## config.mk

```make
export PLATFORM = asap7
export DESIGN_NAME = alu_cmd_issuer_flat
export DESIGN_NICKNAME = d
export VERILOG_FILES = /design/src/rtl/alu_pkg.sv /design/src/rtl/alu_cmd_issuer_if.sv /design/src/rtl/alu_cmd_fifo.sv /design/src/rtl/alu_cmd_issuer.sv /design/src/flat_wrapper.sv
export SDC_FILE = /design/constraint.sdc
export NUM_CORES = 1
export LEC_CHECK = 0
export BUFFER_PORTS_ARGS = -buffer_cell BUFx2_ASAP7_75t_R
export CORE_MARGIN = 2.5
export CORE_UTILIZATION = 45
export CORNER = TC
export CTS_BUF_LIST = BUFx8_ASAP7_75t_R
export DETAILED_ROUTE_END_ITERATION = 8
export PLACE_DENSITY_LB_ADDON = 0.08
export SETUP_SLACK_MARGIN = 5.0
export SYNTH_ARGS = -nofsm -noshare
export SYNTH_HDL_FRONTEND = slang
export SYNTH_SLANG_ARGS = --single-unit
```

## constraint.sdc

```tcl
# times in ps, capacitances in fF
create_clock -name clk -period 725 [get_ports clk]
set_input_delay 145 -clock clk [delete_from_list [all_inputs] [get_ports clk]]
set_output_delay 145 -clock clk [all_outputs]
set_load 1 [all_outputs]
```

## src/rtl/alu_pkg.sv

```systemverilog
// -----------------------------------------------------------------------------
// alu_pkg
// Shared definitions for the ALU command issuer:
//   - opcode constants of the ALU_32bit_optimized partner
//   - OP_SUPPORTED: which opcodes may be issued to the ALU
//   - state encoding of the issuer FSM
// -----------------------------------------------------------------------------
package alu_pkg;

  localparam logic [3:0] OP_ADD = 4'b0000;
  localparam logic [3:0] OP_SUB = 4'b0001;
  localparam logic [3:0] OP_MUL = 4'b0010;
  localparam logic [3:0] OP_AND = 4'b0111;

  typedef enum logic [1:0] {
    ST_IDLE  = 2'd0,
    ST_ISSUE = 2'd1,
    ST_WAIT  = 2'd2,
    ST_RESP  = 2'd3
  } state_e;

  // The ALU implements the opcodes 4'b0000..4'b0111; anything above is refused.
  function automatic logic OP_SUPPORTED(input logic [3:0] op);
    return (op <= 4'b0111);
  endfunction

endpackage

```

## src/rtl/alu_cmd_issuer_if.sv

```systemverilog
// -----------------------------------------------------------------------------
// alu_cmd_issuer_if
// Command and response valid/ready channels of the ALU command issuer.
//   cmd_valid/cmd_ready/cmd_opcode/cmd_a/cmd_b/cmd_tag : command channel
//   rsp_valid/rsp_ready/rsp_result/rsp_carry/rsp_zero/rsp_err/rsp_tag : response
// modport master : the controller side (drives commands, consumes responses)
// modport slave  : the issuer side
// -----------------------------------------------------------------------------
interface alu_cmd_issuer_if #(
  parameter int DATA_W = 32,
  parameter int OP_W   = 4,
  parameter int TAG_W  = 4
);
  logic              cmd_valid;
  logic              cmd_ready;
  logic [OP_W-1:0]   cmd_opcode;
  logic [DATA_W-1:0] cmd_a;
  logic [DATA_W-1:0] cmd_b;
  logic [TAG_W-1:0]  cmd_tag;

  logic              rsp_valid;
  logic              rsp_ready;
  logic [DATA_W-1:0] rsp_result;
  logic              rsp_carry;
  logic              rsp_zero;
  logic              rsp_err;
  logic [TAG_W-1:0]  rsp_tag;

  modport master (
    output cmd_valid, cmd_opcode, cmd_a, cmd_b, cmd_tag, rsp_ready,
    input  cmd_ready, rsp_valid, rsp_result, rsp_carry, rsp_zero, rsp_err, rsp_tag
  );

  modport slave (
    input  cmd_valid, cmd_opcode, cmd_a, cmd_b, cmd_tag, rsp_ready,
    output cmd_ready, rsp_valid, rsp_result, rsp_carry, rsp_zero, rsp_err, rsp_tag
  );
endinterface

```

## src/rtl/alu_cmd_fifo.sv

```systemverilog
// -----------------------------------------------------------------------------
// alu_cmd_fifo
// DEPTH x W command buffer with wrap-around pointers and an occupancy count.
//   clk, rst_n : clock, asynchronous active-low reset (empties the FIFO)
//   push_i     : write wdata_i (ignored when full)
//   pop_i      : advance the head (ignored when empty)
//   rdata_o    : head entry (valid when !empty_o)
//   full_o     : DEPTH entries held
//   empty_o    : no entry held
// -----------------------------------------------------------------------------
module alu_cmd_fifo #(
  parameter int DEPTH = 4,
  parameter int W     = 72
) (
  input  logic         clk,
  input  logic         rst_n,
  input  logic         push_i,
  input  logic         pop_i,
  input  logic [W-1:0] wdata_i,
  output logic [W-1:0] rdata_o,
  output logic         full_o,
  output logic         empty_o
);
  localparam int PW = $clog2(DEPTH);
  localparam int CW = PW + 1;

  logic [W-1:0]  mem_q [DEPTH];
  logic [PW-1:0] wr_ptr_q, wr_ptr_d;
  logic [PW-1:0] rd_ptr_q, rd_ptr_d;
  logic [CW-1:0] count_q, count_d;
  logic          push_s;
  logic          pop_s;

  assign full_o  = (count_q == CW'(DEPTH));
  assign empty_o = (count_q == {CW{1'b0}});
  assign rdata_o = mem_q[rd_ptr_q];
  assign push_s  = push_i && !full_o;
  assign pop_s   = pop_i && !empty_o;

  // Storage write; contents need no reset because the count qualifies them.
  always_ff @(posedge clk) begin
    if (push_s) begin
      mem_q[wr_ptr_q] <= wdata_i;
    end
  end

  // Next pointers and count; DEPTH is a power of 2 so pointers wrap naturally.
  always_comb begin
    wr_ptr_d = wr_ptr_q;
    rd_ptr_d = rd_ptr_q;
    count_d  = count_q;
    if (push_s) begin
      wr_ptr_d = wr_ptr_q + PW'(1);
    end else begin
      wr_ptr_d = wr_ptr_q;
    end
    if (pop_s) begin
      rd_ptr_d = rd_ptr_q + PW'(1);
    end else begin
      rd_ptr_d = rd_ptr_q;
    end
    case ({push_s, pop_s})
      2'b10:   count_d = count_q + CW'(1);
      2'b01:   count_d = count_q - CW'(1);
      default: count_d = count_q;
    endcase
  end

  // Pointer and occupancy registers.
  always_ff @(posedge clk or negedge rst_n) begin
    if (!rst_n) begin
      wr_ptr_q <= {PW{1'b0}};
      rd_ptr_q <= {PW{1'b0}};
      count_q  <= {CW{1'b0}};
    end else begin
      wr_ptr_q <= wr_ptr_d;
      rd_ptr_q <= rd_ptr_d;
      count_q  <= count_d;
    end
  end
endmodule

```

## src/rtl/alu_cmd_issuer.sv

```systemverilog
// -----------------------------------------------------------------------------
// alu_cmd_issuer
// Buffers ALU commands, issues them one at a time to the ALU with a one-cycle
// enable pulse, captures result/carry/zero after ALU_LAT cycles and returns
// them in command order.
//   clk, rst_n          : clock, asynchronous active-low reset
//   bus (slave)         : command and response valid/ready channels
//   alu_a/alu_b         : operands to the ALU (held between ops)
//   alu_opcode          : opcode to the ALU (held between ops)
//   alu_enable          : one-cycle pulse per issued op
//   alu_result/alu_carry_out/alu_zero_flag : ALU outputs, captured after ALU_LAT
//   busy                : FSM active or commands queued
//   done_count          : responses handed off, wraps at 2^16
// -----------------------------------------------------------------------------
module alu_cmd_issuer
  import alu_pkg::*;
#(
  parameter int DATA_W  = 32,
  parameter int OP_W    = 4,
  parameter int TAG_W   = 4,
  parameter int DEPTH   = 4,
  parameter int ALU_LAT = 1
) (
  input  logic              clk,
  input  logic              rst_n,
  alu_cmd_issuer_if.slave   bus,
  output logic [DATA_W-1:0] alu_a,
  output logic [DATA_W-1:0] alu_b,
  output logic [OP_W-1:0]   alu_opcode,
  output logic              alu_enable,
  input  logic [DATA_W-1:0] alu_result,
  input  logic              alu_carry_out,
  input  logic              alu_zero_flag,
  output logic              busy,
  output logic [15:0]       done_count
);
  localparam int FW    = OP_W + 2 * DATA_W + TAG_W;
  localparam int CNT_W = $clog2(ALU_LAT + 1);

  state_e            state_q, state_d;
  logic [CNT_W-1:0]  cnt_q, cnt_d;
  logic [DATA_W-1:0] alu_a_q, alu_a_d, alu_b_q, alu_b_d;
  logic [OP_W-1:0]   alu_op_q, alu_op_d;
  logic              alu_en_q, alu_en_d;
  logic              rsp_valid_q, rsp_valid_d;
  logic [DATA_W-1:0] rsp_result_q, rsp_result_d;
  logic              rsp_carry_q, rsp_carry_d;
  logic              rsp_zero_q, rsp_zero_d;
  logic              rsp_err_q, rsp_err_d;
  logic [TAG_W-1:0]  rsp_tag_q, rsp_tag_d;
  logic [15:0]       done_q, done_d;

  logic              pop_s;
  logic              full_s;
  logic              empty_s;
  logic [FW-1:0]     head_s;
  logic [OP_W-1:0]   head_op_s;
  logic [DATA_W-1:0] head_a_s, head_b_s;
  logic [TAG_W-1:0]  head_tag_s;

  alu_cmd_fifo #(
    .DEPTH (DEPTH),
    .W     (FW)
  ) u_fifo (
    .clk     (clk),
    .rst_n   (rst_n),
    .push_i  (bus.cmd_valid),
    .pop_i   (pop_s),
    .wdata_i ({bus.cmd_opcode, bus.cmd_a, bus.cmd_b, bus.cmd_tag}),
    .rdata_o (head_s),
    .full_o  (full_s),
    .empty_o (empty_s)
  );

  assign {head_op_s, head_a_s, head_b_s, head_tag_s} = head_s;

  assign bus.cmd_ready  = !full_s;
  assign bus.rsp_valid  = rsp_valid_q;
  assign bus.rsp_result = rsp_result_q;
  assign bus.rsp_carry  = rsp_carry_q;
  assign bus.rsp_zero   = rsp_zero_q;
  assign bus.rsp_err    = rsp_err_q;
  assign bus.rsp_tag    = rsp_tag_q;
  assign alu_a          = alu_a_q;
  assign alu_b          = alu_b_q;
  assign alu_opcode     = alu_op_q;
  assign alu_enable     = alu_en_q;
  assign done_count     = done_q;
  assign busy           = (state_q != ST_IDLE) || !empty_s;

  // FSM next state and next values of all output registers.
  always_comb begin
    state_d      = state_q;
    cnt_d        = cnt_q;
    alu_a_d      = alu_a_q;
    alu_b_d      = alu_b_q;
    alu_op_d     = alu_op_q;
    alu_en_d     = 1'b0;
    rsp_valid_d  = rsp_valid_q;
    rsp_result_d = rsp_result_q;
    rsp_carry_d  = rsp_carry_q;
    rsp_zero_d   = rsp_zero_q;
    rsp_err_d    = rsp_err_q;
    rsp_tag_d    = rsp_tag_q;
    done_d       = done_q;
    pop_s        = 1'b0;
    case (state_q)
      ST_IDLE: begin
        if (!empty_s) begin
          pop_s     = 1'b1;
          rsp_tag_d = head_tag_s;
          if (OP_SUPPORTED(4'(head_op_s))) begin
            // Enable is registered, so it is high exactly during ISSUE.
            alu_a_d   = head_a_s;
            alu_b_d   = head_b_s;
            alu_op_d  = head_op_s;
            alu_en_d  = 1'b1;
            state_d   = ST_ISSUE;
          end else begin
            // Refused op skips the ALU entirely and answers with an error.
            rsp_err_d    = 1'b1;
            rsp_result_d = {DATA_W{1'b0}};
            rsp_carry_d  = 1'b0;
            rsp_zero_d   = 1'b0;
            rsp_valid_d  = 1'b1;
            state_d      = ST_RESP;
          end
        end else begin
          state_d = ST_IDLE;
        end
      end
      ST_ISSUE: begin
        cnt_d   = CNT_W'(ALU_LAT);
        state_d = ST_WAIT;
      end
      ST_WAIT: begin
        cnt_d = cnt_q - CNT_W'(1);
        // Counter hits zero on this edge: the ALU output is now stable.
        if (cnt_q == CNT_W'(1)) begin
          rsp_result_d = alu_result;
          rsp_carry_d  = alu_carry_out;
          rsp_zero_d   = alu_zero_flag;
          rsp_err_d    = 1'b0;
          rsp_valid_d  = 1'b1;
          state_d      = ST_RESP;
        end else begin
          state_d = ST_WAIT;
        end
      end
      ST_RESP: begin
        if (bus.rsp_ready) begin
          rsp_valid_d = 1'b0;
          done_d      = done_q + 16'd1;
          state_d     = ST_IDLE;
        end else begin
          state_d = ST_RESP;
        end
      end
      default: begin
        state_d = ST_IDLE;
      end
    endcase
  end

  // State, ALU drive and response registers.
  always_ff @(posedge clk or negedge rst_n) begin
    if (!rst_n) begin
      state_q      <= ST_IDLE;
      cnt_q        <= {CNT_W{1'b0}};
      alu_a_q      <= {DATA_W{1'b0}};
      alu_b_q      <= {DATA_W{1'b0}};
      alu_op_q     <= {OP_W{1'b0}};
      alu_en_q     <= 1'b0;
      rsp_valid_q  <= 1'b0;
      rsp_result_q <= {DATA_W{1'b0}};
      rsp_carry_q  <= 1'b0;
      rsp_zero_q   <= 1'b0;
      rsp_err_q    <= 1'b0;
      rsp_tag_q    <= {TAG_W{1'b0}};
      done_q       <= 16'd0;
    end else begin
      state_q      <= state_d;
      cnt_q        <= cnt_d;
      alu_a_q      <= alu_a_d;
      alu_b_q      <= alu_b_d;
      alu_op_q     <= alu_op_d;
      alu_en_q     <= alu_en_d;
      rsp_valid_q  <= rsp_valid_d;
      rsp_result_q <= rsp_result_d;
      rsp_carry_q  <= rsp_carry_d;
      rsp_zero_q   <= rsp_zero_d;
      rsp_err_q    <= rsp_err_d;
      rsp_tag_q    <= rsp_tag_d;
      done_q       <= done_d;
    end
  end
endmodule
```

## src/flat_wrapper.sv

```systemverilog
// flat-port wrapper written by rule: the top's interface ports become plain ports
module alu_cmd_issuer_flat import alu_pkg::*;
#(
  parameter int DATA_W  = 32,
  parameter int OP_W    = 4,
  parameter int TAG_W   = 4,
  parameter int DEPTH   = 4,
  parameter int ALU_LAT = 1
)
  (clk, rst_n, alu_a, alu_b, alu_opcode, alu_enable, alu_result, alu_carry_out, alu_zero_flag, busy, done_count, bus_cmd_valid, bus_cmd_opcode, bus_cmd_a, bus_cmd_b, bus_cmd_tag, bus_rsp_ready, bus_cmd_ready, bus_rsp_valid, bus_rsp_result, bus_rsp_carry, bus_rsp_zero, bus_rsp_err, bus_rsp_tag);
  alu_cmd_issuer_if #(.DATA_W(DATA_W), .OP_W(OP_W), .TAG_W(TAG_W)) bus_i ();
  input  logic clk;
  input  logic rst_n;
  output logic [DATA_W-1:0] alu_a;
  output logic [DATA_W-1:0] alu_b;
  output logic [OP_W-1:0] alu_opcode;
  output logic alu_enable;
  input  logic [DATA_W-1:0] alu_result;
  input  logic alu_carry_out;
  input  logic alu_zero_flag;
  output logic busy;
  output logic [15:0] done_count;
  input wire logic [$bits(bus_i.cmd_valid)-1:0] bus_cmd_valid;
  input wire logic [$bits(bus_i.cmd_opcode)-1:0] bus_cmd_opcode;
  input wire logic [$bits(bus_i.cmd_a)-1:0] bus_cmd_a;
  input wire logic [$bits(bus_i.cmd_b)-1:0] bus_cmd_b;
  input wire logic [$bits(bus_i.cmd_tag)-1:0] bus_cmd_tag;
  input wire logic [$bits(bus_i.rsp_ready)-1:0] bus_rsp_ready;
  output wire logic [$bits(bus_i.cmd_ready)-1:0] bus_cmd_ready;
  output wire logic [$bits(bus_i.rsp_valid)-1:0] bus_rsp_valid;
  output wire logic [$bits(bus_i.rsp_result)-1:0] bus_rsp_result;
  output wire logic [$bits(bus_i.rsp_carry)-1:0] bus_rsp_carry;
  output wire logic [$bits(bus_i.rsp_zero)-1:0] bus_rsp_zero;
  output wire logic [$bits(bus_i.rsp_err)-1:0] bus_rsp_err;
  output wire logic [$bits(bus_i.rsp_tag)-1:0] bus_rsp_tag;
  assign bus_i.cmd_valid = bus_cmd_valid;
  assign bus_i.cmd_opcode = bus_cmd_opcode;
  assign bus_i.cmd_a = bus_cmd_a;
  assign bus_i.cmd_b = bus_cmd_b;
  assign bus_i.cmd_tag = bus_cmd_tag;
  assign bus_i.rsp_ready = bus_rsp_ready;
  assign bus_cmd_ready = bus_i.cmd_ready;
  assign bus_rsp_valid = bus_i.rsp_valid;
  assign bus_rsp_result = bus_i.rsp_result;
  assign bus_rsp_carry = bus_i.rsp_carry;
  assign bus_rsp_zero = bus_i.rsp_zero;
  assign bus_rsp_err = bus_i.rsp_err;
  assign bus_rsp_tag = bus_i.rsp_tag;
  alu_cmd_issuer #(.DATA_W(DATA_W), .OP_W(OP_W), .TAG_W(TAG_W), .DEPTH(DEPTH), .ALU_LAT(ALU_LAT)) u_core (.clk(clk), .rst_n(rst_n), .bus(bus_i), .alu_a(alu_a), .alu_b(alu_b), .alu_opcode(alu_opcode), .alu_enable(alu_enable), .alu_result(alu_result), .alu_carry_out(alu_carry_out), .alu_zero_flag(alu_zero_flag), .busy(busy), .done_count(done_count));
endmodule
```

; Yosys cells after proc, flatten, opt, wreduce, memory -nomap -nowiden
; Memory sizes are Yosys's and may differ from the RTL's.
; Cells that the tools add are included.
; Widths: inputs -> output; s select.
[word_totals]
ff_bits = 135
latch_bits = 0
mem_bits_rw = 288
mem_bits_ro = 0
inputBits = 110
out_inout_bits = 127
wordCells = 83
n_memories = 1
[op_classes]
n_addsub = 6
multipliers = 0
div_mod_pow = 0
magnitude_cmp = 1
n_eq_ne = 10
shift = 0
muxes = 31
bitwise = 1
reduce_logical = 17
[mem_list]
columns = name, depth, word_bits, read_ports, rd_ports_with_merged_regs, write_ports, line
row1 = u_core.u_fifo.mem_q, 4, 72, 1, 0, 1, alu_cmd_fifo.sv:27  ; logic [W-1:0] mem_q [DEPTH];
[op_table]
columns = operator, count
row1 = $mux 32, 3
row2 = $pmux 32 s2, 1
row3 = $mux 1, 17
row4 = $add 16x1->16 const B, 1
row5 = $pmux 1 s2, 4
row6 = $pmux 2 s4, 1
row7 = $reduce_bool 2->1, 4
row8 = $eq 2x2->1 const B, 3
row9 = $mux 2, 3
row10 = $ne 2x2->1 const B, 3
row11 = $pmux 3 s2, 1
row12 = $reduce_and 5->1, 1
row13 = $add 2x1->2 const B, 2
row14 = $eq 2x1->1 const B, 2
row15 = $le 4x3->1 const B, 1
row16 = $reduce_and 2->1, 2
row17 = $reduce_and 4->1, 1
row18 = $add 3x1->3 const B, 1
row19 = $eq 3x3->1 const B, 1
row20 = $logic_not 3->1, 1
row21 = $pmux 1 s3, 1
row22 = $reduce_and 3->1, 1
row23 = $reduce_bool 3->1, 1
row24 = $sub 3x1->3 const B, 1
row25 = 7 further kinds, 9

; Logic depth before layout (Yosys ltp)
; Gate-level depths: netlist of the first run.
[depth]
depth_word = 6
depth_mapped = 8
mapped_depth_nobuf = 5

; Hierarchy
; A second synthesis of the first run with hierarchy kept.
[unflattened]
hier_cells = 2128
area_unflattened_um2 = 279.017
[by_module_without_submodules]
columns = module, instances, cells_each, area_each_um2, seq_area_each_um2
row1 = alu_cmd_fifo, 1, 1533, 193.856, 86.634
row2 = alu_cmd_issuer, 1, 595, 85.162, 48.522

; Worst setup path after synthesis of the first run
; No wires, ideal clock.
[synth_path]
kind = input-to-reg
from = input bus_rsp_ready
to = register u_core.done_q[14] (netlist: u_core.done_count[14])
setup_ps = 24.9
arrival_time_ps = 355.6
t_required_ps = 700.1
path_slack_ps = 344.4
stages = 6
n_path_buf = 1
cell_sequence = INVx1 > OR5x1 > OR5x1 > BUFx3 > OR5x1 > XNOR2x1
[synth_via]
elab_chain_len = 1
[synth_rtl]
columns = element, line
row1 = start: declaration, flat_wrapper.sv:28  ; input wire logic [$bits(bus_i.rsp_ready)-1:0] bus_rsp_ready;
row2 = $reduce_and 2->1 (no source line), --
row3 = end signal: assignment, alu_cmd_issuer.sv:194  ; done_q <= done_d;
row4 = end: declaration, alu_cmd_issuer.sv:51  ; logic [15:0] done_q, done_d;
; No other way between the ends.
; A chain may end at the register's enable or synchronous reset.

; Worst setup path in the final report of the first run
[layout_path]
from = register u_core.u_fifo.rd_ptr_q[0]
to = register u_core.alu_a_q[5] (netlist: u_core.alu_a[5])
[layout_via]
elab_chain_len = 3
[layout_rtl]
columns = element, line
row1 = start: declaration, alu_cmd_fifo.sv:29  ; logic [PW-1:0] rd_ptr_q, rd_ptr_d;
row2 = start signal: assignment, alu_cmd_fifo.sv:73  ; rd_ptr_q <= {PW{1'b0}};
row3 = start signal: assignment, alu_cmd_fifo.sv:77  ; rd_ptr_q <= rd_ptr_d;
row4 = $mem_v2 4x72 *, --
row5 = $le 4x3->1, alu_pkg.sv:24  ; return (op <= 4'b0111);
row6 = $reduce_and 3->1 (no source line), --
row7 = end signal: assignment, alu_cmd_issuer.sv:170  ; alu_a_q <= {DATA_W{1'b0}};
row8 = end signal: assignment, alu_cmd_issuer.sv:184  ; alu_a_q <= alu_a_d;
row9 = end: declaration, alu_cmd_issuer.sv:42  ; logic [DATA_W-1:0] alu_a_q, alu_a_d, alu_b_q, alu_b_d;
; Mark *: on every way between the ends. The rest lies on a longest branch, timed or not.

==> flow_results.org, run 1 <==
** Timing
- Setup repair after global routing left no endpoint under its margin.
- Dividing the final minimum period by the clock period gives 64.8%.
- Transition at the pin with the smallest max-transition slack :: 317 ps
- Max_slew headroom :: 0.896%
- Between clock sinks in the finished design, the worst skew comes to 5.42 ps.
- Post-route worst setup slack :: 255 ps
- The total count of hold-check failures in the final report is 0.
- Setup-failing EPs final :: 0
- Period minus WS final :: 470 ps
- The number of pins exceeding their max-slew limit in the final report is 0.
- On the final layout, the worst hold slack is 68.2 ps.
- Timing would allow up to 2130 MHz.
- Summed over all failing endpoints, the final setup total negative slack is 0 ps.

** GRT
- Global routing used 7.81% of the available tracks.
- The via count of the first global-routing pass is 15800.
- Largest net degree at the start of global routing :: 145
- The first global-routing pass estimated 8.76 mm of wire.
- Gr ovfl total :: 0

** Finish
- Summing all multi-input logic gate instances after layout gives 110 µm².
- Sequential cell area :: 135 µm²
- The layout has 3129 filler cells.
- The area growth from synthesis to layout is 12.5%.
- At the end of the flow, the number of nets in the layout was 2418.
- Share of final-layout standard cells stronger than drive strength 1 :: 26.3%
- Number of antenna cells inserted :: 0
- Post-Layout Cell Count :: 2528

** Synthesis
- After Yosys synthesis, and, or, nand and nor cells account for 17.9% of the synthesized area.
- Gate count after technology mapping :: 2003
- Mapped cell area :: 268 µm²
- Dominant synthesized flop cell :: DFFHQNx1
- Sequential element share of the synthesized area :: 50.4%
- Post-synthesis compound-gate area fraction :: 21.9%
- In the synthesized netlist the async set-or-reset flop fraction comes to 31.9%.
- Avg Cell Area, Syn :: 0.134 µm²
- Of the total synthesized cell area, the portion taken by XOR and XNOR cells is 1.20%.
- Summing the areas of all fa, ha and maj instances in the mapped netlist gives 0% of the synthesized area.
- Count of distinct cell types in the synthesized netlist :: 25
- Largest family of logic cells by synthesized area :: compound AO/OA/AOI/OAI gates
- After synthesis the netlist holds a flip-flop and latch count of 423.
- For this run, the number of Yosys warnings is 1.

** Route
- Iter 0 DRT Violations :: 354
- Across all layers, the routed design uses 17400 vias.
- The detail route stage leaves a number of antenna-violating nets equal to 0.
- DRC viols :: 0
- Dividing the detail-routed wire length by the instance count gives 2.26 µm.
- The final layout contains routed wiring with a total length of 5.72 mm.
- In the routed layout, each cell is associated on average with a via count of 6.89.
- For this run, the detailed router's first-pass iteration total came to 4.

** Die
- Height of the die :: 29.4 µm
- The die covers 864 µm².
- Boundary Pins :: 237
- In this run the horizontal extent of the chip is 29.4 µm.
- Starting utilization of the core area :: 45.8%
- Site row count :: 89
- Area inside the core boundary :: 585 µm²

** Setup path
- The worst setup path is launched from a register.
- Crit end category :: register
- The critical path is of the register to register type.
- Arr. time, crit path :: 549 ps
- STA puts the critical path data required time at 805 ps.
- Crit Path Max Fanout :: 104

** Clock network
- For the worst-skew pair, the clock arrives at the later sink with an insertion delay of 87 ps.
- The clock passes through at most 3 buffers.
- The H-tree was split into 2 levels.
- Postcts setup bufs :: 0
- Clock sinks :: 423
- Gates resized during post-CTS repair numbered 0.
- Buffers inserted to repair hold after CTS numbered 0.
- Clock slew at the register clock pins of the worst setup and hold paths :: 14 ps
- TritonCTS built the clock tree.
- CTS Root Buffer Type :: BUFx8
- Inserted Clock Buffers :: 51

** Power and ir drop
- In this run the power density over the cells is 12200 nW/µm².
- Across the VDD grid, the largest voltage drop is 0.00336 V.
- Pleak :: 221 nW

** Placement
- Cell Count Post-Placement :: 2432
- Place WS :: 248 ps
- After legalization and detailed placement, the total HPWL measured 3.63 mm.
- At the end of routability-driven placement, the weighted congestion stood at 0.531.
- Buffers placed on the I/O ports in this run total 236.

** Min path
- The path class of the tightest hold or removal check is input port to asynchronous set/reset pin.

** Run
- The tool flagged a number of max-cap violations equal to 0.

** Run status
- Result of the run :: finished clean
stage by stage:
step	util (%)	area, µm²	power [mW]
final	51.5	302	3.69
after global routing	51.5	302	3.84
after CTS	51.4	301	3.71
after detailed placement	49.2	288	3.15
after global placement	49.2	288	3.14
after floorplan	-	274	2.90
layout by cell type (no fill, tap or decap):
cell and count:
AND2x2 8, AND3x1 5, AND4x1 1, AO21x1 295
BUFx10 3, BUFx2 235, BUFx24 1, BUFx3 13
BUFx4 1, BUFx6f 5, BUFx8 66, DFFASRHQNx1 135
DFFHQNx1 288, INVx1 304, INVx2 7, NAND2x1 148
NOR2x1 292, OA211x2 146, OA21x2 113, OAI21x1 37
OR2x2 2, OR3x1 82, OR4x1 3, OR5x1 5
TIEHIx1 135, XNOR2x1 1, XNOR2x2 19
where the power goes:
part	internal, mW	switching, mW
clock network	0.313	0.245
logic	0.841	0.729
registers	1.31	0.242
routing by layer:
layer / part of all wire (%) / routed length [µm] / track usage (%)
M2: 41 / 2370 / 18.3
M3: 43 / 2440 / 14.1
M4: 10 / 590 / 3.12
M5: 5.6 / 320 / 2.90
M6: 0 / 0 / 0
M7: 0 / 0 / 0
Yosys cell counts, types with 19 or more instances:
cell type	count	share of area, %
AO21x1	295	9.6
BUFx2	128	3.5
DFFASRHQNx1	135	19
DFFHQNx1	288	31
INVx1	281	4.6
NAND2x1	148	4.8
NOR2x1	292	9.5
OA211x2	146	6.4
OA21x2	113	4.3
OAI21x1	37	1.6
OR3x1	82	2.7
XNOR2x2	19	1.1
sequential cells by signal, summed over array words and instances (netlist names), 2 cells and up:
signal	count
u_core.bus.rsp_tag	4
u_core.alu_b	32
u_core.alu_opcode	4
u_core.bus.rsp_result	32
u_core.u_fifo.wr_ptr_q	2
u_core.done_count	16
u_core.alu_a	32
u_core.u_fifo.rd_ptr_q	2
u_core.u_fifo.mem_q	288
u_core.state_q	2
u_core.u_fifo.count_q	3
final cells by class:
type	instances	share of cell area, %
clock buffers	66	3.83
clock inverters	29	0.445
inverters	282	4.10
multi-input cells	1157	36.4
flip-flops and latches	423	44.8
well taps	178	1.72
tie cells	135	1.96
repair buffers	258	6.68
cells by family (layout without fill, tap and decap cells):
family	count (synthesis)	in the layout
flops	423	423
other cells	1	135
buf+inv	422	635
compound gates	591	591
simple gates	546	546
xor+xnor	20	20
final timing paths:
check | startpoint | endpoint | slack, ps | cells past startpoint
hold reg to reg | u_core.alu_opcode[3] | u_core.alu_opcode[3] | 68 | 2
max in group asynchronous | rst_n | u_core.alu_a[2] | 495 | 2
hold / removal | rst_n | u_core.alu_b[11] | 68 | 1
setup reg to reg | u_core.u_fifo.rd_ptr_q[0] | u_core.alu_a[5] | 255 | 5
min in group clk | u_core.alu_opcode[3] | u_core.alu_opcode[3] | 68 | 2
setup / recovery | u_core.u_fifo.rd_ptr_q[0] | u_core.alu_a[5] | 255 | 5
critical path, stage by stage (launching register included):
cell and delay [ps]:
DFFASRHQNx1 110, BUFx6f 55, BUFx6f 66, OA211x2 77, OR3x1 31, OA21x2 19
Power figures use the tool's default switching activity.
==> run 2: changes to the inputs <==
- clock period: 725 -> 430 ps (I/O delays scaled with it)
==> run 2 against run 1 <==
Against the previous run:
- cell count is 0.20% higher
- the run now ends with max-slew violations unresolved
- non-clock buffer count is 7 higher
- first-iteration DRC count is 3.1% lower
- critical endpoint is now u_core.alu_b[15]
- sequential share of layout area hardly changed
- critical path type unchanged
- power is 68% higher
- clock power is 57% higher
- via count is 0.23% higher
==> flow_results.org, run 2 (synthesized netlist as in run 1, its figures left out) <==
** Run status
- Result of the run :: finished with violations
- Violations in the final reports :: max-slew violations

** Die
- Site row count :: 89
- For this design the top-level I/O count stands at 237.
- Die extent in x :: 29.4 µm
- From bottom edge to top edge, the die measures 29.4 µm.
- The die covers 864 µm².
- Starting utilization of the core area :: 45.8%
- Area inside the core boundary :: 585 µm²

** Finish
- The top cell types in the final layout, fill and taps aside, are INVx1, AO21x1, NOR2x1.
- The repair_antennas step left the layout with diodes totalling 0.
- The sequential cells in the finished layout cover a total of 135 µm².
- Largest register by flop count :: u_core.u_fifo.mem_q
- Synthesis-to-layout area growth :: 12.4%
- Max reg flops :: 288
- The library cell used most frequently in the layout, excluding fill and tap cells, is INVx1.
- Area of combinational cells with multiple inputs :: 110 µm²
- Fill cells in the final layout number 3112.
- After the last flow step, the layout net total stands at 2425.
- In the final layout, the share of cells above drive strength 1 is 26.1%.
- Post-route cell area :: 301 µm²

** Setup path
- In this run the critical register-to-register path is launched from u_core.state_q[0].
- Crit Path Max Fanout :: 35
- Worst setup slack for register-to-register paths :: 55 ps
- Maximum cell stage delay along the critical path :: 87 ps
- Kind of cell adding the most delay to the critical path :: simple AND/OR/NAND/NOR gates
- The worst setup path is captured at a register.
- The worst register-to-register path has a depth of 6.
- Startpoint types :: register
- By startpoint and endpoint, the worst setup path is classified as register to register.
- Data arrives at the worst endpoint at 442 ps.
- STA puts the critical path data required time at 497 ps.
- On the critical path, the stage with the largest delay is an instance of DFFASRHQNx1.
- Reg-to-Reg End :: u_core.alu_b[15]
- Critical-path cell list :: NAND2x1, OR2x2, OR3x1, INVx2, BUFx6f, OA21x2
- Together, buffers and inverters on the worst path number 2.

** Min path
- Cells on Worst Hold Path :: 2
- The worst hold path terminates at u_core.bus.rsp_result[12].
- Hold wc startpoint :: alu_result[12]
- Hold WC Path Type :: input port to register

** Power and ir drop
- IR analysis of the VDD net gives a maximum drop of 0.00883 V.
- Fraction of power consumed by combinational cells :: 43.4%
- Switching component of the power :: 2.06 mW
- Pleak :: 222 nW
- In this run switching power makes up 33.4% of total power.
- The clock network is responsible for 14.2% of the overall power.
- Relative contribution of sequential cells to total power :: 42.4%
- Summing internal, switching and leakage power gives 6.18 mW.
- Total internal power :: 4.11 mW
- Power per standard cell area :: 20500 nW/µm²

** Placement
- Final Wtd Congestion :: 0.541
- During placement, the flow inserted port buffers numbering 236.
- Before CTS, the worst setup slack after placement is 70.0 ps.
- Area after DPL :: 290 µm²
- Once detailed placement completed, the half-perimeter wirelength came to 3.73 mm.

** GRT
- Global routing used 7.95% of the available tracks across all layers.
- The first global-routing pass estimated 8.84 mm of wire.
- Gr ovfl total :: 0
- Via count of the first global-routing pass :: 15800
- Largest net degree at the start of global routing :: 185

** Timing
- Unrepaired setup endpoints after global routing :: false
- The total count of hold-check failures in the final report came to 0.
- TNS Setup :: 0 ps
- Fmax :: 2670 MHz
- Post-route worst setup slack :: 55.1 ps
- Period utilization :: 87.2%
- Max_slew headroom :: -1.22%
- Setup violations remaining at the end of the flow were counted as 0.
- Number of max-slew violations in the final report :: 24
- Clock skew on the completed layout was measured at 5.36 ps.
- Counting I/O delays and the setup requirement, the final critical path takes 375 ps.
- At the pin with the least slew margin, the transition time is 324 ps.

** Clock network
- After clock tree synthesis, the repair step resized 0 gates.
- The clock reaches the later pin of the worst-skew pair after 88 ps.
- Postcts setup bufs :: 0
- Clock sinks :: 423
- The clock passes through at most 3 buffers.
- CTS Root Buffer Type :: BUFx8
- In this run, CTS created clock tree buffers numbering 51.
- Clock tree from TritonCTS :: done
- Hold-fix buffers, CTS :: 0
- Clock slew at the register clock pins of the worst setup and hold paths :: 15 ps
- H-tree Lvls :: 2

** Route
- Iter 0 DRT Violations :: 343
- The detailed router put a total of 2.40 mm of wire on M2.
- DR WL M4 :: 628 µm
- The pre-antenna-repair detailed-routing pass consisted of 4 iterations.
- Mean routed wirelength per cell :: 2.31 µm
- Summing over every cut layer, the via total after detailed routing is 17500.
- Detail Route Antenna Nets :: 0
- Routed via count divided by cell count :: 6.90
- Wire length on M3 :: 2.54 mm
- Summed over all layers, the routed wires come to 5.85 mm.
- For this run, design rule violations remaining after detail routing come to 0.

** Run
- Max capacitance violation total :: 0
## run 2: changes by cell type in the layout (fill, tap and decap cells not counted), sizes merged
cell	before	now
BUF	324	323
INV	311	317
## run 2: area by class of cell
| class | count | area share, % |
|---|---|---|
| Multi-Input combinational cell | 1157 | 36.5 |
| Tap cell | 178 | 1.72 |
| Sequential cell | 423 | 44.9 |
| Tie cell | 135 | 1.96 |
| Clock buffer | 58 | 3.37 |
| Timing Repair Buffer | 265 | 6.99 |
| Inverter | 282 | 4.10 |
| Clock inverter | 35 | 0.513 |
## run 2: per-layer routing
| metal | global-route usage, % | vias up | part of all wire [%] |
|---|---|---|---|
| M1 | - | 6958 | - |
| M2 | 18.4 | 9553 | 41 |
| M3 | 14.7 | 755 | 43 |
| M4 | 3.56 | 200 | 11 |
| M5 | 2.49 | 0 | 4.8 |
| M6 | 0 | 0 | 0 |
| M7 | 0 | - | 0 |
## run 2: power by group through the flow
stage | clock, mW | sequential (mW) | combinational [mW]
2_1_floorplan | 0 | 2.62 | 2.26
3_3_place_gp | 0 | 2.65 | 2.66
3_5_place_dp | 0 | 2.66 | 2.68
4_1_cts | 0.892 | 2.62 | 2.69
5_1_grt | 0.932 | 2.66 | 2.83
6_report | 0.878 | 2.62 | 2.68
## run 2: worst register-to-register path: cells and delay by family (launching register included)
kind | cells | stage delay, ps
buffers and inverters | 2 | 78
AO/OA/AOI/OAI | 1 | 62
flip-flops | 1 | 87
AND/OR/NAND/NOR | 3 | 129
## run 2: stage by stage
step | util, % | std cells | hold slack [ps]
finish | 51.5 | 2533 | 21.8
floorplan | - | 2137 | 64.8
CTS | 51.5 | 2533 | 15.1
detailed placement | 49.5 | 2440 | 70.0
global placement | 49.5 | 2440 | 69.8
global route | 51.5 | 2533 | 13.2
## run 2: how the worst max path moves through the flow
stage	cells after the start	from	end	slack [ps]
finish	6	u_core.state_q[0]	u_core.alu_b[15]	55
global placement	6	u_core.state_q[0]	u_core.alu_b[10]	75
global route	6	u_core.state_q[0]	u_core.alu_b[15]	41
CTS	6	u_core.state_q[0]	u_core.alu_b[11]	63
detailed placement	6	u_core.state_q[0]	u_core.alu_b[11]	70
floorplan	6	bus_rsp_ready	u_core.done_count[14]	108
==> run 3: changes to the inputs <==
--- a/config.mk
+++ b/config.mk
@@ -13,3 +13,3 @@
 export DETAILED_ROUTE_END_ITERATION = 8
-export PLACE_DENSITY_LB_ADDON = 0.08
+export PLACE_DENSITY = 0.68
 export SETUP_SLACK_MARGIN = 5.0
--- a/constraint.sdc
+++ b/constraint.sdc
@@ -4,2 +4,2 @@
 set_output_delay 86 -clock clk [all_outputs]
-set_load 1 [all_outputs]
+set_load 2 [all_outputs]
==> run 3 against run 2 <==
Against the previous run:
- the run now ends clean
- global-route usage barely moved
- wire length fell by 0.82%
- critical path depth fell by 1
- via count rose by 0.80%
- count of clock-buffer cells in the layout rose by 7
- clock power rose by 6.5%
- clock skew rose by 0.56 ps
- largest power group unchanged
- highest routed layer unchanged
==> flow_results.org, run 3 (synthesized netlist as in run 1, its figures left out) <==
** Clock network
- In this run the deepest clock path goes through 3 buffers.
- Counting every sink on the clock net gives 423.
- H-tree Lvls :: 2
- TritonCTS built the clock tree.
- Clock latency on the worst-skew pair :: 88 ps
- Buffers added to address setup during post-CTS repair amount to 0.
- Clock tree synthesis selected as its root buffer the cell BUFx8.
- Clock slew at the register clock pins of the worst setup and hold paths :: 15 ps
- Inserted Clock Buffers :: 50

** Setup path
- Arr. time, crit path :: 482 ps
- Startpoint types :: register
- Data on the critical path is required at its endpoint by 509 ps.
- Crit Path Max Fanout :: 133
- The worst setup path is of the register to register kind.
- Crit end category :: register

** Power and ir drop
- Switching component of the power :: 2.14 mW
- Maximum vdd drop :: 0.00698 V
- The internal power of the cells totals 4.16 mW.
- Pleak :: 224 nW
- Switching power as a share of total power :: 33.9%
- The completed layout was analyzed and its total power is 6.30 mW.
- Power per standard cell area :: 20800 nW/µm²
- Relative contribution of sequential cells to total power :: 41.7%
- Per report_power, the clock group accounts for 14.8% of the total.
- Fraction of power consumed by combinational cells :: 43.5%

** Finish
- Final net count :: 2426
- Max reg flops :: 288
- Leaving out fill and tap cells, the most frequent cell in the layout is INVx1.
- The number of antenna diodes in the final layout is 0.
- Synthesis-to-layout area growth :: 13.1%
- The register with the most flip-flops in the final layout is u_core.u_fifo.mem_q.
- In the final layout, the share of cells above drive strength 1 is 26.7%.
- Final-layout fill cell count :: 2935
- Leaving out fill and tap cells, the most frequent cells in the layout are INVx1, AO21x1, NOR2x1.

** Route
- After the first detailed-routing iteration, the DRC count stood at 363.
- After detailed routing, the average wire length per cell comes to 2.29 µm.
- Detail Route Antenna Nets :: 0
- Before antenna repair, the detailed router went through 4 iterations.
- Routed via count divided by cell count :: 6.94
- After detailed routing, the number of remaining DRC violations is 0.
- Vias post-DR :: 17600
- Final wirelength :: 5.81 mm

** Timing
- Setup violations remaining at the end of the flow were counted as 0.
- The total count of hold-check failures in the final report was 0.
- Fmax :: 2480 MHz
- Period minus WS final :: 403 ps
- For the pin with the worst max-slew slack, the measured transition is 224 ps.
- In the final timing run, aggregate negative setup slack is 0 ps.
- Final Skew :: 5.92 ps
- Setup repair after global routing left no endpoint under its margin.
- The number of pins exceeding their max-slew limit in the final report came to 0.
- The worst path uses 93.7% of the clock period.
- In this run the tightest slew margin relative to its limit is 30.2%.

** GRT
- Largest net degree at the start of global routing :: 221
- M2 demand-to-capacity share in global routing :: 18.8%
- GRT M3 Usage :: 14.0%
- Total routing usage reported by global routing :: 7.92%
- Gr ovfl total :: 0
- In this run the most used layer during global routing was M2.
- In the global route stage, M4 resource usage came out at 3.89%.
- The via count of the first global-routing pass was 16100.
- Wire length of the first global-routing pass :: 8.87 mm

** Die
- Starting utilization of the core area :: 45.8%
- In this run the count of I/O pins placed on the die edge is 237.
- Total Die Area :: 864 µm²
- Row generation in the floorplan step produced 89 rows.
- The floorplan step defined a core boundary enclosing 585 µm².
- The floorplan step set the die height to 29.4 µm.
- Die extent in x :: 29.4 µm

** Placement
- The congestion estimate from routability-driven global placement came to 0.540.
- Detailed placement finished with a half-perimeter wire length of 3.76 mm.
- The count of buffers added on input and output ports is 236.

** Run
- Across the run, the number of max-cap violations was 0.

** Run status
- The flow ran to the end, and the final reports show no timing, DRC or antenna violations.

** Min path
- In this run the worst hold path is classified as input port to asynchronous set/reset pin.
-- run 3: cell count changes in the layout (fill, tap and decap cells not counted), sizes merged --
cell  delta
BUF      +9
INV      -6
-- run 3: path summary, 6_finish.rpt --
| kind | startpoint | end | slack [ps] | depth (start not counted) |
|---|---|---|---|---|
| max in group asynchronous | rst_n | u_core.alu_b[26] | 299 | 2 |
| worst max-delay path | u_core.u_fifo.rd_ptr_q[0] | u_core.alu_a[2] | 27 | 5 |
| worst min-delay path | rst_n | u_core.alu_b[11] | 14 | 1 |
| worst max register to register | u_core.u_fifo.rd_ptr_q[0] | u_core.alu_a[2] | 27 | 5 |
| worst min register to register | u_core.alu_opcode[3] | u_core.alu_opcode[3] | 71 | 2 |
| min in group clk | alu_result[17] | u_core.bus.rsp_result[17] | 22 | 2 |
-- run 3: power by group through the flow --
stage | Sequential [mW] | Clock, mW | Combinational (mW)
2_1_floorplan | 2.62 | 0 | 2.33
3_3_place_gp | 2.65 | 0 | 2.72
3_5_place_dp | 2.66 | 0 | 2.74
4_1_cts | 2.63 | 0.949 | 2.76
5_1_grt | 2.66 | 0.992 | 2.90
6_report | 2.63 | 0.935 | 2.74
-- run 3: layout make-up --
cell class	count	area, µm²	area share [%]
clock buffer	65	11.4	3.75
inverter	282	12.4	4.08
clock inverter	29	1.40	0.462
timing repair buffer	267	21.6	7.14
sequential	423	135	44.6
tap	178	5.19	1.71
tie	135	5.90	1.95
multi-input combinational	1157	110	36.3
-- run 3: routing by layer --
layer | share of wire [%] | wire length (µm) | up-vias
M5 | 4.8 | 280 | 0
M2 | 40 | 2320 | 9480
M3 | 42 | 2430 | 977
M6 | 0 | 0 | 0
M4 | 13 | 775 | 186
M7 | 0 | 0 | -
M1 | - | - | 6962
-- run 3: stage by stage --
stage / setup WS [ps] / cell area (µm²) / hold WS (ps) / util, % / std cells
2_1_floorplan: 107 / 274 / 64.8 / - / 2137
3_3_place_gp: 77.3 / 290 / 69.7 / 49.5 / 2441
4_1_cts: 74.6 / 302 / 15.5 / 51.7 / 2535
5_1_grt: 34.0 / 303 / 7.78 / 51.8 / 2536
3_5_place_dp: 75.9 / 290 / 70.0 / 49.5 / 2441
6_report: 27.1 / 303 / 14.3 / 51.8 / 2536
-- run 3: what timing repair did --
item | 4_1_cts | 5_1_grt
resized for setup | 0 | 0
endpoints found under the setup margin | 0 | 13
hold buffers | 0 | 0
-- run 3: critical path: stages, from the launching register on --
cell	delay [ps]
DFFASRHQNx1	86
BUFx24	49
BUFx24	64
OA211x2	67
OR3x1	30
OA21x2	18
